`config.mk`:
```
export PLATFORM = asap7
export DESIGN_NAME = adc_spi_rx
export DESIGN_NICKNAME = d
export VERILOG_FILES = /design/src/rtl/adc_spi_rx_pkg.sv /design/src/rtl/adc_spi_rx_sample_tick_gen.sv /design/src/rtl/adc_spi_rx.sv
export SDC_FILE = /design/constraint.sdc
export NUM_CORES = 1
export LEC_CHECK = 0
export ABC_AREA = 1
export BUFFER_PORTS_ARGS = -buffer_cell BUFx2_ASAP7_75t_R
export CAP_MARGIN = 10
export CORE_MARGIN = 1
export CORE_UTILIZATION = 35
export CORNER = BC
export CTS_CLUSTER_SIZE = 30
export DETAILED_ROUTE_END_ITERATION = 12
export GPL_TIMING_DRIVEN = 0
export PLACE_DENSITY = 0.54
export SLEW_MARGIN = 10
export SYNTH_ARGS = -nofsm -noshare
export SYNTH_HDL_FRONTEND = slang
export SYNTH_SLANG_ARGS = --single-unit
```
`constraint.sdc`:
```
# times in ps, capacitances in fF
create_clock -name clk -period 280 [get_ports clk]
set_input_delay 14 -clock clk [delete_from_list [all_inputs] [get_ports clk]]
set_output_delay 14 -clock clk [all_outputs]
set_load 1 [all_outputs]
```
`src/rtl/adc_spi_rx_pkg.sv`:
```
// Shared definitions for the serial ADC receive front end: default geometry
// and the frame sequencer state encoding.
package adc_spi_rx_pkg;

    localparam int unsigned DefDwidth = 10;
    localparam int unsigned DefLead   = 2;
    localparam int unsigned DefClkdiv = 4;
    localparam int unsigned DefPwidth = 16;

    // Encodings are fixed so other stages and debug views agree on them
    typedef enum logic [2:0] {
        StIdle  = 3'd0,
        StSetup = 3'd1,
        StShift = 3'd2,
        StHold  = 3'd3,
        StQuiet = 3'd4
    } adc_state_e;

endpackage

```
`src/rtl/adc_spi_rx_sample_tick_gen.sv`:
```
// Periodic tick generator: one registered tick every sample_period+1 clk
// cycles while enabled. Shared by the periodic stages of the acquisition chain.
module sample_tick_gen #(
    parameter int unsigned PWIDTH = 16
) (
    input  logic              clk,
    input  logic              reset,
    input  logic              enable,
    input  logic [PWIDTH-1:0] sample_period,
    output logic              tick
);

    logic [PWIDTH-1:0] cnt_q;
    logic              tick_q;
    logic              wrap;

    // >= rather than == so a lowered period takes effect immediately
    assign wrap = (cnt_q >= sample_period);

    // Period counter and registered tick; held in reset while disabled
    always_ff @(posedge clk or negedge reset) begin
        if (!reset) begin
            cnt_q  <= '0;
            tick_q <= 1'b0;
        end else if (!enable) begin
            cnt_q  <= '0;
            tick_q <= 1'b0;
        end else begin
            tick_q <= wrap;
            cnt_q  <= wrap ? '0 : cnt_q + PWIDTH'(1);
        end
    end

    assign tick = tick_q;

endmodule

```
`src/rtl/adc_spi_rx.sv`:
```
// SPI master for a serial ADC. Each accepted tick runs one frame:
// cs_n low, CLKDIV setup cycles, LEAD+DWIDTH SCLK periods, CLKDIV hold cycles,
// then cs_n high with a fresh sample and CLKDIV quiet cycles.
module adc_spi_rx
    import adc_spi_rx_pkg::*;
#(
    parameter int unsigned DWIDTH = DefDwidth,
    parameter int unsigned LEAD   = DefLead,
    parameter int unsigned CLKDIV = DefClkdiv,
    parameter int unsigned PWIDTH = DefPwidth
) (
    input  logic              clk,
    input  logic              reset,
    input  logic              enable,
    input  logic [PWIDTH-1:0] sample_period,
    input  logic              adc_miso,
    output logic              adc_cs_n,
    output logic              adc_sclk,
    output logic [DWIDTH-1:0] data_out,
    output logic              sample_out,
    output logic              overrun
);

    localparam int unsigned NBITS   = LEAD + DWIDTH;
    localparam int unsigned BitCntW = $clog2(NBITS + 1);
    localparam int unsigned DivCntW = $clog2(CLKDIV);

    localparam logic [DivCntW-1:0] DivLast = DivCntW'(CLKDIV - 1);
    localparam logic [BitCntW-1:0] BitLast = BitCntW'(NBITS - 1);

    logic               tick;
    adc_state_e         state_q;
    logic [DivCntW-1:0] div_q;
    logic [BitCntW-1:0] bit_q;
    logic [NBITS-1:0]   shreg_q;
    logic               cs_n_q;
    logic               sclk_q;
    logic [DWIDTH-1:0]  data_q;
    logic               sample_q;
    logic               overrun_q;
    logic               div_end;

    sample_tick_gen #(
        .PWIDTH (PWIDTH)
    ) u_tick_gen (
        .clk           (clk),
        .reset         (reset),
        .enable        (enable),
        .sample_period (sample_period),
        .tick          (tick)
    );

    assign div_end = (div_q == DivLast);

    // Frame sequencer with divider, bit counter, shift register and registered outputs
    always_ff @(posedge clk or negedge reset) begin
        if (!reset) begin
            state_q   <= StIdle;
            div_q     <= '0;
            bit_q     <= '0;
            shreg_q   <= '0;
            cs_n_q    <= 1'b1;
            sclk_q    <= 1'b0;
            data_q    <= '0;
            sample_q  <= 1'b0;
            overrun_q <= 1'b0;
        end else begin
            sample_q  <= 1'b0;
            // A tick outside IDLE is dropped; the running frame is untouched
            overrun_q <= tick && (state_q != StIdle);

            unique case (state_q)
                StIdle: begin
                    if (tick) begin
                        state_q <= StSetup;
                        cs_n_q  <= 1'b0;
                        div_q   <= '0;
                    end
                end

                StSetup: begin
                    if (div_end) begin
                        state_q <= StShift;
                        div_q   <= '0;
                        bit_q   <= '0;
                    end else begin
                        div_q <= div_q + DivCntW'(1);
                    end
                end

                StShift: begin
                    if (div_end) begin
                        div_q <= '0;
                        if (!sclk_q) begin
                            // SCLK is ours, so MISO is stable here without a synchronizer
                            sclk_q  <= 1'b1;
                            shreg_q <= {shreg_q[NBITS-2:0], adc_miso};
                        end else begin
                            sclk_q <= 1'b0;
                            if (bit_q == BitLast) begin
                                state_q <= StHold;
                            end else begin
                                bit_q <= bit_q + BitCntW'(1);
                            end
                        end
                    end else begin
                        div_q <= div_q + DivCntW'(1);
                    end
                end

                StHold: begin
                    if (div_end) begin
                        state_q  <= StQuiet;
                        div_q    <= '0;
                        cs_n_q   <= 1'b1;
                        data_q   <= shreg_q[DWIDTH-1:0];
                        sample_q <= 1'b1;
                    end else begin
                        div_q <= div_q + DivCntW'(1);
                    end
                end

                StQuiet: begin
                    if (div_end) begin
                        state_q <= StIdle;
                        div_q   <= '0;
                    end else begin
                        div_q <= div_q + DivCntW'(1);
                    end
                end

                default: begin
                    state_q <= StIdle;
                    div_q   <= '0;
                    cs_n_q  <= 1'b1;
                    sclk_q  <= 1'b0;
                end
            endcase
        end
    end

    // Leading null/start bits are shifted in but never presented
    if (LEAD > 0) begin : g_lead
        logic unused_lead;
        assign unused_lead = ^shreg_q[NBITS-1:DWIDTH];
    end

    assign adc_cs_n   = cs_n_q;
    assign adc_sclk   = sclk_q;
    assign data_out   = data_q;
    assign sample_out = sample_q;
    assign overrun    = overrun_q;

endmodule

```
---- Word level (Yosys, flattened, before mapping) ----
Cells that the tools add are included.
storage, ports and cells
  bits in registers ....................... 50
  bits of input ports ..................... 20
cells by class
  add/subtract/negate cells ............... 3
  $lt $le $gt $ge ......................... 1
  eq/ne operators ......................... 14
  multiplexer cells ....................... 27
  bitwise logic cells ..................... 3
  reduce and logical (&&, ||, !) cells .... 13
operator list
  cell                     count
  $mux W16                 2
  $mux W3                  7
  $add A16 B1 Y16 const B  1
  $ge A16 B16 Y1           1
  $mux W4                  4
  $pmux W3 S5              1
  $ne A2 B2 Y1 const B     7
  $pmux W4 S2              1
  $reduce_or A4 Y1         2
  $mux W1                  7
  $reduce_and A7 Y1        1
  $eq A3 B2 Y1 const B     2
  $reduce_and A3 Y1        2
  $reduce_and A5 Y1        1
  $add A4 B1 Y4 const B    1
  $eq A4 B4 Y1 const B     1
  $mux W2                  2
  $pmux W2 S2              1
  $reduce_and A2 Y1        2
  $eq A3 B1 Y1 const B     1
  $eq A3 B3 Y1 const B     1
  $logic_not A3 Y1         1
  $not A1 Y1               3
  $pmux W1 S3              1
  8 further kinds          8

---- Depth between registers and ports, before layout ----
Gate-level depths: netlist of the first run.
  depth after elaboration ................. 5
  depth in mapped cells ................... 9
  mapped depth without buffers ............ 8

---- By module ----
A second synthesis of the first run with hierarchy kept.
second synthesis, totals
  cells, all modules ...................... 350
  area, all modules ....................... 47.910 sq um
by module, submodules not included
  module           times used  cells each  area each (sq um)
  adc_spi_rx       1           183         25.646
  sample_tick_gen  1           167         22.264

---- Worst setup path before layout of the first run ----
Ideal clock, no wire load.
  path kind ............................... register to register
  start point ............................. register u_tick_gen.cnt_q[11]
  end point ............................... register u_tick_gen.cnt_q[10]
  setup time .............................. 14.8 ps
  arrival ................................. 177.8 ps
  slack ................................... 87.4 ps
  cell stages (with the launch flop) ...... 9
  buffers on the path ..................... 1
  clock period less this slack ............ 192.6 ps
  path through ............................ DFFASRHQNx1 > XNOR2x2 > NOR2x1 > NAND2x1 > NOR3x1 > AOI21x1 > NAND2x2 > BUFx12f > NOR2x2
between the ends
  longest elaborated chain between the ends .. 3
ends and longest elaborated chain
  what                    line                              RTL
  start, declared         adc_spi_rx_sample_tick_gen.sv:13  logic [PWIDTH-1:0] cnt_q;
  start signal, assigned  adc_spi_rx_sample_tick_gen.sv:30  cnt_q <= wrap ? '0 : cnt_q + PWIDTH'(1);
  $ge A16 B16 Y1          adc_spi_rx_sample_tick_gen.sv:18  assign wrap = (cnt_q >= sample_period);
  $mux W16                adc_spi_rx_sample_tick_gen.sv:30
  $mux W16                adc_spi_rx_sample_tick_gen.sv:25  end else if (!enable) begin
Every way passes these cells.
A chain may end at the register's enable or synchronous reset.

---- Worst setup path in the final report of the first run ----
  start point ............................. register u_tick_gen.cnt_q[11]
  end point ............................... register u_tick_gen.cnt_q[7]
Same word-level chain as after synthesis.

==> run metrics, run 1 <==
GRT Resource Usage Total=5.19%; Yosys reg bits=50; commonest non-fill, non-tap cells in the layout=INVx1, NOR2x1, DFFASRHQNx1, TIEHIx1, BUFx2; switching power=approximately 310 uW; cts hold-fix bufs=4; gr ovfl total=0; die width=13.4 um; I/O Buffers=33; Nets=between 400 and 500; Reg power frac=approximately a third; synthesized area=about 45 sq um; Net Sw Frac=41.3%; Max-cap violations=0; total CTS buffers=5; Via Count=between 2000 and 3000; GPL Wtd Cong=slightly above 0.5; diode count=0; DRT iter0 DRCs=27; vias in the first global route=between 2000 and 3000; synth warn=1; CTS H-Tree Depth=2; Slew @ Worst Pin=between 150 and 200 ps; worst relative slew slack=49.0%; deepest clock path buffer count=2; routed wire length=690 um; worst skew pair latency=~45 ps; Synth cell types=29; post-DR wirelength/cell=roughly 1.4 um; dpl hpwl=535 um; Synth Area per Inst=0.137 sq um; internal power=438 uW; setup_tns=0 ps; # clock sinks=50; Tot Pwr=around 750 uW; Core ar.=about 130 sq um; share of cells above drive strength 1=about 25%; Post-CTS Setup Bufs=0; status=completed; Gate power share=between 40% and 50%; Pre-Repair DR Iteration Count=3; RSZ-0062 raised after global routing=no; setup violators final=0; CTS tree=done; Fmax achieved=between 4 and 5 GHz; CTS root buffer=BUFx4; Area Growth Syn to Fin=18.1%; placed cell area=52.3 sq um; Final Cycle Share=74.4%; Seq/Total Area, Yosys=a little over two fifths; Cells after Synth=between 300 and 400; clock slew at reported path FFs=between 20 and 25 ps; CP startpoint kind=register; Critical Path Sink Type=register; first-pass GRT wire length=around 1200 um; vias per inst=approximately 5.4; Placement Rows=41; Critical Path RT=about 310 ps; Die H=about 13 um; P per Cell Area=between 10000 and 15000 nW/um^2; post-route design area=53.6 sq um; Crit Path Category=register to register; IO Count=34; worst hold path type=input pin to asynchronous set/reset pin; DIE AREA=~180 sq um; # DRC=0; Peak VDD IR=0.00291 V; Crit Path Max Fanout=10; starting density of the core=a little over a third; antenna viol nets, final=0; Pleak=26.2 nW; commonest non-fill, non-tap cell in the layout=INVx1; worst path arrival time=239 ps; largest net degree at the start of global routing=between 50 and 60; min cycle time layout=208 ps; Hold Fails Final Rpt=0; clock skew=between 3 and 4 ps; PostCTS Resize Cnt=0; Final Slew Violations=0; clock share of power=between 20 and 25%
[Yosys cell counts (all sizes together)]
master / number / area (sq um)
AOI22: 1 / 0.146
NAND3: 4 / 0.642
OR4: 1 / 0.102
DFFASRHQN: 50 / 19.0
NAND2: 29 / 2.71
BUF: 8 / 0.889
AOI211: 1 / 0.175
NOR3: 4 / 0.773
AOI21: 13 / 1.52
XOR2: 8 / 1.28
OA21: 3 / 0.306
OR3: 1 / 0.0875
INV: 58 / 2.55
AND3: 8 / 0.700
XNOR2: 13 / 2.10
AND2: 8 / 0.700
OAI21: 12 / 1.40
TIEHI: 1 / 0.0437
AO21: 37 / 3.24
NOR2: 66 / 6.53
OR2: 6 / 0.525
[power by group through the flow]
stage / Combinational [mW] / Sequential, mW / Clock [mW]
2_1_floorplan: 0.269 / 0.265 / 0
3_3_place_gp: 0.316 / 0.269 / 0
3_5_place_dp: 0.317 / 0.269 / 0
4_1_cts: 0.319 / 0.263 / 0.172
5_1_grt: 0.336 / 0.266 / 0.179
6_report: 0.316 / 0.263 / 0.168
[final timing paths]
kind | slack [ps] | start | endpoint | cells after the start
setup / recovery | 72 | u_tick_gen.cnt_q[11]$_DFF_PN0_ | u_tick_gen.cnt_q[7]$_DFF_PN0_ | 8
hold / removal | 1 | reset | state_q[1]$_DFFE_PN0P_ | 1
setup reg to reg | 72 | u_tick_gen.cnt_q[11]$_DFF_PN0_ | u_tick_gen.cnt_q[7]$_DFF_PN0_ | 8
hold reg to reg | 42 | div_q[1]$_DFFE_PN0P_ | div_q[1]$_DFFE_PN0P_ | 1
max in group asynchronous | 222 | reset | adc_cs_n$_DFFE_PN1P_ | 1
min in group clk | 7 | adc_miso | shreg_q[0]$_DFFE_PN0P_ | 4
[flip-flops by register name, summed over array words and instances (netlist names)]
register / flops
u_tick_gen.cnt_q: 16
data_out: 10
shreg_q: 10
bit_q: 4
state_q: 3
div_q: 2
adc_cs_n: 1
adc_sclk: 1
overrun: 1
sample_out: 1
u_tick_gen.tick: 1
[cells by family (layout without fill, tap and decap cells)]
group	after synthesis	count (layout)	synth area share (%)
compound gates	67	67	14.9
xor+xnor	21	21	7.46
buf+inv	66	111	7.58
flops	50	50	41.8
other cells	1	50	0.0964
simple gates	127	127	28.1
[metal layers]
metal  global-route usage, %  routed length [um]
M6                         0                   0
M4                      1.89                  46
M5                      1.14                  17
M3                      10.4                 333
M7                         0                   0
M2                      11.9                 292
[critical path, cell delays in order, from the launching register on]
cell and delay [ps]:
DFFASRHQNx1 58, XNOR2x2 28, NOR2x1 12, NAND2x1 12
NOR3x1 12, AOI21x1 18, NAND2x2 20, BUFx12f 23
NOR2x2 8
[metrics by stage]
| stage | util [%] | std cells | hold WS [ps] | setup slack, ps |
|---|---|---|---|---|
| floorplan | - | 381 | -11.8 | 87.4 |
| global placement | 41.7 | 496 | 30.7 | 75.0 |
| detailed placement | 41.7 | 496 | 30.7 | 73.9 |
| CTS | 42.7 | 508 | 5.16 | 70.7 |
| global route | 42.7 | 508 | 5.95 | 61.8 |
| finish | 42.7 | 508 | 1.35 | 71.7 |
[cell type report]
| cell class | instances | area (sq um) |
|---|---|---|
| fill | 657 | 72.0 |
| multi-input combinational | 215 | 22.9 |
| sequential | 50 | 19.0 |
| timing repair buffer | 37 | 2.70 |
| inverter | 58 | 2.55 |
| tap | 82 | 2.39 |
| tie | 50 | 2.19 |
| buffer | 8 | 0.889 |
| clock buffer | 7 | 0.860 |
| clock inverter | 1 | 0.102 |
No activity file was read; power rests on OpenSTA's default activity.
==> inputs of run 2 (changes only) <==
==> constraint.sdc (replaced) <==
# times in ps, capacitances in fF
create_clock -name clk -period 210 [get_ports clk]
set_input_delay 10.5 -clock clk [delete_from_list [all_inputs] [get_ports clk]]
set_output_delay 10.5 -clock clk [all_outputs]
set_load 1 [all_outputs]
==> run metrics, run 2 (same netlist as run 1, synthesis figures left out) <==
status=finished with violations (was completed); failing checks=hold timing; DRT M2 WL=299 um (was 292 um); minimum hold slack=-2.24 ps (was 1.35 ps); Core ar.=126 sq um (unchanged); Die H=13.4 um (unchanged); worst hold path type=input pin to asynchronous set/reset pin (unchanged); DIE AREA=179 sq um (unchanged); Critical Path RT=244 ps (was 311 ps); CTS tree=done (unchanged); Final Cycle Share=96.3% (was 74.4%); vias per inst=5.39 (was 5.44); fin cells=521 (was 508); max incr delay on CP=57 ps (was 58 ps); commonest non-fill, non-tap cells in the layout=INVx1, NOR2x1, DFFASRHQNx1, TIEHIx1, BUFx2 (unchanged); die width=13.4 um (unchanged); Hold Fails Final Rpt=8 (was 0); largest net degree at the start of global routing=51 (unchanged); placed cell area=52.3 sq um (unchanged); worst path arrival time=237 ps (was 239 ps); Post-Place Cells=496 (unchanged); RSZ-0062 raised after global routing=no (unchanged); Nets=458 (was 445); M3 Routed Length=337 um (was 333 um); dpl hpwl=535 um (unchanged); Max-cap violations=0 (unchanged); # clock sinks=50 (unchanged); setup violators final=0 (unchanged); diode count=0 (unchanged); DRT iter0 DRCs=18 (was 27); Placement Rows=41 (unchanged); worst skew pair latency=45 ps (about the same); # DRC=0 (unchanged); post-route design area=54.7 sq um (was 53.6 sq um); starting density of the core=36.1% (unchanged); IO Count=34 (unchanged); commonest non-fill, non-tap cell in the layout=INVx1 (unchanged); fillers=661 (was 657); Fmax achieved=4.94 GHz (was 4.80 GHz); vias in the first global route=2787 (unchanged); Pleak=27.7 nW (was 26.2 nW); Crit Path Max Fanout=5 (was 10); I/O Buffers=33 (unchanged); Final Slew Violations=0 (unchanged); CTS root buffer=BUFx4 (unchanged); Post-Route Utilization=43.6% (was 42.7%); max reg flops=16 (unchanged); antenna viol nets, final=0 (unchanged); clock skew=3.90 ps (was 3.77 ps); Peak VDD IR=0.00417 V (was 0.00291 V); deepest clock path buffer count=2 (unchanged); most frequent CP cell=NAND2x1; CP startpoint kind=register (unchanged); Slew @ Worst Pin=165 ps (was 163 ps); Crit Path Category=register to register (unchanged); P per Cell Area=18400 nW/um^2 (was 13900 nW/um^2); setup_tns=0 ps (unchanged); gr ovfl total=0 (unchanged); first-pass GRT wire length=1230 um (unchanged); share of cells above drive strength 1=27.6% (was 25.4%); post-DR wirelength/cell=1.34 um (was 1.36 um); GPL Wtd Cong=0.508 (unchanged); Biggest register=u_tick_gen.cnt_q (unchanged); min cycle time layout=202 ps (was 208 ps); clock slew at reported path FFs=23 ps (was 22 ps); Critical Path Sink Type=register (unchanged); CTS H-Tree Depth=2 (unchanged); GRT Resource Usage Total=5.19% (unchanged); worst-path cell chain=INVx2 -> AND3x1 -> NAND2x1 -> NAND3x1 -> INVx1 -> NAND2x1 -> OA21x2 (was XNOR2x2 -> NOR2x1 -> NAND2x1 -> NOR3x1 -> AOI21x1 -> NAND2x2 -> BUFx12f -> NOR2x2); total CTS buffers=5 (unchanged); Worst path slowest cell=DFFASRHQNx1 (unchanged); WL M4=42 um (was 46 um); routed wire length=697 um (was 690 um); worst relative slew slack=48.6% (was 49.0%); Area Growth Syn to Fin=20.6% (was 18.1%); Pre-Repair DR Iteration Count=3 (unchanged); Via Count=2808 (was 2763)
[run 2: critical path: cells and delay by family, from the launching register on]
family	cells	cell delay (ps)
buffers and inverters	2	33
and+or+nand+nor	4	81
DFF	1	57
AOI/OAI and AO/OA	1	18
[run 2: worst paths after layout]
path                                   startpoint                             to  slack [ps]  cells after the start
max in group asynchronous                   reset           adc_cs_n$_DFFE_PN1P_         155                      1
min in group clk                           enable  u_tick_gen.cnt_q[8]$_DFF_PN0_           3                      4
setup reg to reg           state_q[1]$_DFFE_PN0P_         state_q[0]$_DFFE_PN0P_           8                      7
hold / removal                              reset         state_q[1]$_DFFE_PN0P_          -2                      1
setup / recovery           state_q[1]$_DFFE_PN0P_         state_q[0]$_DFFE_PN0P_           8                      7
hold reg to reg              div_q[1]$_DFFE_PN0P_           div_q[1]$_DFFE_PN0P_          42                      1
[run 2: area by class of cell]
type                       instances  area, sq um  share of cell area, %
inverter                          58         2.55                   4.66
buffer                             8        0.889                   1.63
multi-input combinational        215         22.9                   41.9
timing repair buffer              50         3.83                   7.01
clock inverter                     1        0.102                  0.187
tie                               50         2.19                   4.00
tap                               82         2.39                   4.37
clock buffer                       7        0.860                   1.57
sequential                        50         19.0                   34.6
[run 2: per-stage QoR]
stage	power (mW)	setup slack [ps]
final	1.01	7.77
after global routing	1.05	0.822
after CTS	1.01	0.708
after detailed placement	0.781	3.90
after global placement	0.780	5.04
after floorplan	0.712	17.4
[run 2: timing repair]
| action | 4_1_cts | 5_1_grt |
|---|---|---|
| endpoints found under the hold margin | 8 | 0 |
| resized for setup | 0 | 0 |
| setup endpoints to repair | 0 | 15 |
| hold buffers | 4 | 0 |
| setup buffers | 0 | 13 |
[run 2: power by group]
| part | switching, mW | internal (mW) | total (mW) |
|---|---|---|---|
| registers | 0.0431 | 0.305 | 0.348 |
| logic | 0.252 | 0.183 | 0.435 |
| clock network | 0.120 | 0.104 | 0.224 |
[run 2: routing by layer]
metal | share of wire (%) | GRT usage, %
M7 | 0 | 0
M3 | 48 | 10.4
M4 | 6.0 | 1.89
M5 | 2.4 | 1.14
M6 | 0 | 0
M2 | 43 | 11.9
